$ cat src/rtl/io_pkg.sv
// ============================================================================
//  Module      : io_pkg
//  Description : Shared defaults and channel state encodings for io_unit.
//                Holds the parameter defaults (data width, channel counts,
//                select width) and the two-state encodings used by the input
//                (EMPTY/FULL) and output (IDLE/PEND) channel FSMs.
//  Revision    : 1.0 - initial release
// ============================================================================
`default_nettype none

package io_pkg;

    localparam int c_DEF_W     = 8;
    localparam int c_DEF_N_IN  = 2;
    localparam int c_DEF_N_OUT = 4;
    localparam int c_DEF_SEL_W = 2;

    // Input channel: EMPTY means the holding register may accept new data.
    typedef enum logic [0:0] {
        IN_EMPTY = 1'b0,
        IN_FULL  = 1'b1
    } in_state_t;

    // Output channel: PEND means out_data is waiting for the consumer.
    typedef enum logic [0:0] {
        OUT_IDLE = 1'b0,
        OUT_PEND = 1'b1
    } out_state_t;

endpackage

`default_nettype wire

$ cat src/rtl/io_out_chan.sv
// ============================================================================
//  Module      : io_out_chan
//  Description : One CPU-to-consumer output channel: IDLE/PEND FSM, data
//                register and sticky overflow flag.
//  Ports       : clk, reset (async, active-low)
//                wr_stb   - CPU write addressed to this channel
//                wr_data  - write data
//                ack      - consumer acknowledge
//                data     - output register
//                valid    - channel pending
//                ovf      - sticky: a write arrived while pending, unacked
//  Revision    : 1.0 - initial release
// ============================================================================
`default_nettype none

module io_out_chan
    import io_pkg::*;
#(
    parameter int W = c_DEF_W
) (
    input  logic         clk,
    input  logic         reset,
    input  logic         wr_stb,
    input  logic [W-1:0] wr_data,
    input  logic         ack,
    output logic [W-1:0] data,
    output logic         valid,
    output logic         ovf
);

    out_state_t   r_state;
    out_state_t   w_state_nxt;
    logic         w_load;
    logic         w_ovf_set;
    logic [W-1:0] r_data;
    logic         r_ovf;

    always_ff @(posedge clk or negedge reset) begin
        if (!reset) begin
            r_state <= OUT_IDLE;
        end else begin
            r_state <= w_state_nxt;
        end
    end

    always_comb begin
        w_state_nxt = r_state;
        w_load      = 1'b0;
        w_ovf_set   = 1'b0;
        case (r_state)
            OUT_IDLE: begin
                // ack while idle carries no meaning and is ignored
                if (wr_stb) begin
                    w_load      = 1'b1;
                    w_state_nxt = OUT_PEND;
                end
            end
            OUT_PEND: begin
                if (wr_stb && ack) begin
                    // consumer takes old data as the new write lands
                    w_load = 1'b1;
                end else if (wr_stb) begin
                    // consumer still busy: the write is lost, flag it
                    w_ovf_set = 1'b1;
                end else if (ack) begin
                    w_state_nxt = OUT_IDLE;
                end
            end
            default: begin
                w_state_nxt = OUT_IDLE;
            end
        endcase
    end

    always_ff @(posedge clk or negedge reset) begin
        if (!reset) begin
            r_data <= '0;
            r_ovf  <= 1'b0;
        end else begin
            if (w_load) begin
                r_data <= wr_data;
            end
            if (w_ovf_set) begin
                r_ovf <= 1'b1;
            end
        end
    end

    assign data  = r_data;
    assign valid = (r_state == OUT_PEND);
    assign ovf   = r_ovf;

endmodule

`default_nettype wire

$ cat src/rtl/io_unit.sv
// ============================================================================
//  Module      : io_unit
//  Description : CPU-facing I/O block with N_IN input channels (producer ->
//                holding register -> CPU read) and N_OUT output channels
//                (CPU write -> output register -> consumer acknowledge).
//  Ports       : clk, reset (async, active-low)
//                wr_en/wr_sel/wr_data  - CPU write to an output channel
//                rd_en/rd_sel/rd_data  - CPU read (consumes) an input channel;
//                                        rd_data is combinational
//                in_data/in_valid/in_ready    - producer side, per channel
//                out_data/out_valid/out_ack   - consumer side, per channel
//                out_ovf                      - sticky dropped-write flags
//  Revision    : 1.0 - initial release
// ============================================================================
`default_nettype none

module io_unit
    import io_pkg::*;
#(
    parameter int W     = c_DEF_W,
    parameter int N_IN  = c_DEF_N_IN,
    parameter int N_OUT = c_DEF_N_OUT,
    parameter int SEL_W = c_DEF_SEL_W
) (
    input  logic               clk,
    input  logic               reset,
    input  logic               wr_en,
    input  logic [SEL_W-1:0]   wr_sel,
    input  logic [W-1:0]       wr_data,
    input  logic               rd_en,
    input  logic [SEL_W-1:0]   rd_sel,
    output logic [W-1:0]       rd_data,
    input  logic [N_IN*W-1:0]  in_data,
    input  logic [N_IN-1:0]    in_valid,
    output logic [N_IN-1:0]    in_ready,
    output logic [N_OUT*W-1:0] out_data,
    output logic [N_OUT-1:0]   out_valid,
    input  logic [N_OUT-1:0]   out_ack,
    output logic [N_OUT-1:0]   out_ovf
);

    // Flattened view of all input holding registers for the read mux.
    logic [N_IN*W-1:0] w_hold;
    logic [N_IN-1:0]   w_rd_stb;
    logic [N_OUT-1:0]  w_wr_stb;

    // Select decode: out-of-range selects never match any channel, so such
    // reads and writes fall through with no effect.
    always_comb begin
        w_rd_stb = '0;
        for (int i = 0; i < N_IN; i++) begin
            w_rd_stb[i] = rd_en && (rd_sel == SEL_W'(i));
        end
    end

    always_comb begin
        w_wr_stb = '0;
        for (int j = 0; j < N_OUT; j++) begin
            w_wr_stb[j] = wr_en && (wr_sel == SEL_W'(j));
        end
    end

    // ------------------------------------------------------------------
    // Input channels
    // ------------------------------------------------------------------
    for (genvar gi = 0; gi < N_IN; gi++) begin : g_in_chan
        in_state_t    r_state;
        in_state_t    w_state_nxt;
        logic         w_capture;
        logic [W-1:0] r_hold;

        always_ff @(posedge clk or negedge reset) begin
            if (!reset) begin
                r_state <= IN_EMPTY;
            end else begin
                r_state <= w_state_nxt;
            end
        end

        always_comb begin
            w_state_nxt = r_state;
            w_capture   = 1'b0;
            case (r_state)
                IN_EMPTY: begin
                    if (in_valid[gi]) begin
                        w_capture   = 1'b1;
                        w_state_nxt = IN_FULL;
                    end
                end
                IN_FULL: begin
                    // in_ready is low here, so in_valid is not looked at
                    if (w_rd_stb[gi]) begin
                        w_state_nxt = IN_EMPTY;
                    end
                end
                default: begin
                    w_state_nxt = IN_EMPTY;
                end
            endcase
        end

        always_ff @(posedge clk or negedge reset) begin
            if (!reset) begin
                r_hold <= '0;
            end else if (w_capture) begin
                r_hold <= in_data[gi*W +: W];
            end
        end

        assign in_ready[gi]         = (r_state == IN_EMPTY);
        assign w_hold[gi*W +: W]    = r_hold;
    end

    // Combinational read port; an EMPTY channel still shows its stale value.
    always_comb begin
        rd_data = '0;
        for (int i = 0; i < N_IN; i++) begin
            if (rd_sel == SEL_W'(i)) begin
                rd_data = w_hold[i*W +: W];
            end
        end
    end

    // ------------------------------------------------------------------
    // Output channels
    // ------------------------------------------------------------------
    for (genvar gj = 0; gj < N_OUT; gj++) begin : g_out_chan
        io_out_chan #(
            .W (W)
        ) u_out_chan (
            .clk     (clk),
            .reset   (reset),
            .wr_stb  (w_wr_stb[gj]),
            .wr_data (wr_data),
            .ack     (out_ack[gj]),
            .data    (out_data[gj*W +: W]),
            .valid   (out_valid[gj]),
            .ovf     (out_ovf[gj])
        );
    end

endmodule

`default_nettype wire

$ cat config.mk
export PLATFORM = asap7
export DESIGN_NAME = io_unit
export DESIGN_NICKNAME = d
export VERILOG_FILES = /design/src/rtl/io_pkg.sv /design/src/rtl/io_out_chan.sv /design/src/rtl/io_unit.sv
export SDC_FILE = /design/constraint.sdc
export NUM_CORES = 1
export LEC_CHECK = 0
export CAP_MARGIN = 15
export CORE_ASPECT_RATIO = 0.9
export CORE_UTILIZATION = 50
export CORNER = TC
export DETAILED_ROUTE_END_ITERATION = 10
export DONT_BUFFER_PORTS = 1
export PLACE_DENSITY = 0.66
export SYNTH_ARGS = -nofsm -noshare
export SYNTH_HDL_FRONTEND = slang
export SYNTH_HIERARCHICAL = 1
export SYNTH_MINIMUM_KEEP_SIZE = 0
export SYNTH_SLANG_ARGS = --single-unit
$ cat constraint.sdc
# times in ps, capacitances in fF
create_clock -name clk -period 460 [get_ports clk]
set_input_delay 23 -clock clk [delete_from_list [all_inputs] [get_ports clk]]
set_output_delay 23 -clock clk [all_outputs]
set_load 5 [all_outputs]
==> metrics.cfg <==
[yosys]
synth.avg_cell_area_um2=0.148
async_flop_share=1.00
ys_ff_latch=58
yosysWarnings=36
synthCells=265
ys_top_cells_by_area=DFFASRHQNx1 (56%), OA21x2 (11%), NAND2x1 (11%), INVx1 (6.1%), AND3x1 (2.7%)
synth_ff_type=DFFASRHQNx1
yosys.area.top_type_share=0.560
yosysMostFrequentCell=DFFASRHQNx1
ys_seq_area_frac=0.560
syn_area_um2=39.2
ys_types=17
synthTopCellsByCount=DFFASRHQNx1 (58), INVx1 (55), NAND2x1 (48), OA21x2 (42)
synth_area_leader_cell=DFFASRHQNx1

[cells_and_area]
num-fill-cells=422
fin_util=0.672
nets=453
antenna_cells=0
final_layout_size_suffix_gt1_frac=0.400
syn2layout_area_growth_pct=28.9

[die]
dieArea_um2=118
die-width_um=11.3
start_util=0.522
num_rows=30
die_h_um=10.4
core-area_um2=75.2
pin_count=88

[placed_design]
finalWeightedCongestion=0.557
io_buffers=0
dp_hpwl_um=532

[cts]
clock-sinks=58
cts_root_buf=BUFx2
clock_path_buffers=2
cts_tree=done
ctsHtreeMaxLevel=3
cts_inserted_buffers=9
holdBufCountCts=87
clk_latency_ps=60
ctsResizeCount=0
cts.clk_slew.worst_paths_ps=31
post-cts-setup-buffers=0

[timing]
setup_viol=0
fin_crit_sh=0.511
rsz0062_at_grt=no
slew_viol_final=0
fin_crit_ps=235
maxSlewHeadroom=0.176
tns_ps=0
fin_skew_ps=5.33
fmax_ghz=4.26
worstMarginPinSlew_ps=264
hold_viol=0

[drt]
viasPerCell=5.86
postRouteWirelength_um=789
dr.pass1.iters=4
drt-initial-drc-count=89
drt-m2-wl_um=286
route.m3.wl_um=366
wl_m4_um=90
route.detailed.drc=0
ant_nets=0
via_count=2814
wl_per_cell_um=1.64

[setup_path]
r2r_slack_ps=225
end_kind=register
arrival_ps=277
crit_type=register to register
r2r_cells=3
cp-start-kind=register
worstReg2RegStart=g_in_chan[1].r_state
worst_ep_required_time_ps=502
reg2reg_to=g_in_chan[1].r_hold[3]
worstPathMaxFanout=16

[global_routing]
grt_pass1_vias=2719
grt_use_total=0.0842
overflow=0
grt_max_degree=59
grt_pass1_wl_um=1250

[outcome]
outcome=completed

[pwr]
power_uw=454
p_leak_nw=33.1
peakVddDrop_uv=2230
cellPowerDensity_nw_per_um2=8980

[run]
cap_violations=0

[hold_path]
hp-class=input pin to async pin

[cell families after synthesis]
family                 Yosys count  synth area share
DFF                             58             0.560
buffers and inverters           64            0.0977
other                            5           0.00557
and+or+nand+nor                 72             0.165
AOI/OAI and AO/OA               66             0.172
[cell type report]
type / instances / area [um^2] / area share
Multi-Input combinational cell: 138 / 13.2 / 0.261
Timing Repair Buffer: 95 / 6.93 / 0.137
Tie cell: 58 / 2.54 / 0.0502
Inverter: 55 / 2.41 / 0.0476
Clock buffer: 14 / 1.62 / 0.0320
Tap cell: 60 / 1.75 / 0.0346
Sequential cell: 58 / 22.0 / 0.435
Clock inverter: 2 / 0.160 / 0.00317
[per-stage QoR]
stage,instance area (um^2),cells,hold slack [ps],setup slack (ps)
floorplan,41.6,318,1.84,258
global placement,41.9,369,2.88,252
detailed placement,41.9,369,2.73,247
CTS,50.0,472,0.848,225
global route,50.6,480,0.149,219
finish,50.6,480,2.69,225
[critical path, cell delays in order (launching register included)]
cell and delay (ps):
DFFASRHQNx1 99, NAND2x2 63, OA21x2 36, BUFx2 17
[metal layers]
layer / vias to the layer above / share of wire / track usage
M1: 1061 / - / -
M2: 1492 / 0.36 / 0.191
M3: 202 / 0.46 / 0.155
M4: 59 / 0.11 / 0.0366
M5: 0 / 0.058 / 0.0370
M6: 0 / 0 / 0
M7: - / 0 / 0
[worst max path at each step]
| stage | depth (start not counted) | end | from |
|---|---|---|---|
| 2_1_floorplan | 3 | g_in_chan[1].r_hold[0] | g_in_chan[1].r_state |
| 3_3_place_gp | 2 | g_out_chan[0].u_out_chan/data[4] | g_out_chan[0].u_out_chan/valid |
| 3_5_place_dp | 2 | g_out_chan[1].u_out_chan/data[5] | g_out_chan[1].u_out_chan/valid |
| 4_1_cts | 3 | g_in_chan[1].r_hold[3] | g_in_chan[1].r_state |
| 5_1_grt | 3 | g_in_chan[1].r_hold[3] | g_in_chan[1].r_state |
| 6_report | 3 | g_in_chan[1].r_hold[3] | g_in_chan[1].r_state |
[flip-flops by register name, summed over array words and instances (netlist names)]
| signal | count |
|---|---|
| g_in_chan.r_hold | 16 |
| g_in_chan.r_state | 2 |
| g_out_chan.u_out_chan/ovf | 4 |
| g_out_chan.u_out_chan/valid | 4 |
| g_out_chan.u_out_chan/data | 32 |
[report_power, final]
| part | total [mW] | internal (mW) | switching [mW] |
|---|---|---|---|
| clock network | 0.117 | 0.0629 | 0.0544 |
| registers | 0.194 | 0.172 | 0.0220 |
| logic | 0.143 | 0.0597 | 0.0831 |
| total | 0.454 | 0.295 | 0.159 |
[cells in the final DEF (no fill, tap or decap)]
cell and count:
AND3x1 12, INVx1 55, BUFx8 2, OR4x2 1, OA21x2 42, TIEHIx1 58
INVx4 1, OR2x2 4, OAI21x1 4, OA211x2 8, OR4x1 1, INVx3 1
NAND2x2 2, DFFASRHQNx1 58, NAND2x1 48, NOR2x1 4, BUFx2 104, AO21x1 12
BUFx10 3
Note: power is estimated with default switching activity, not from simulation.
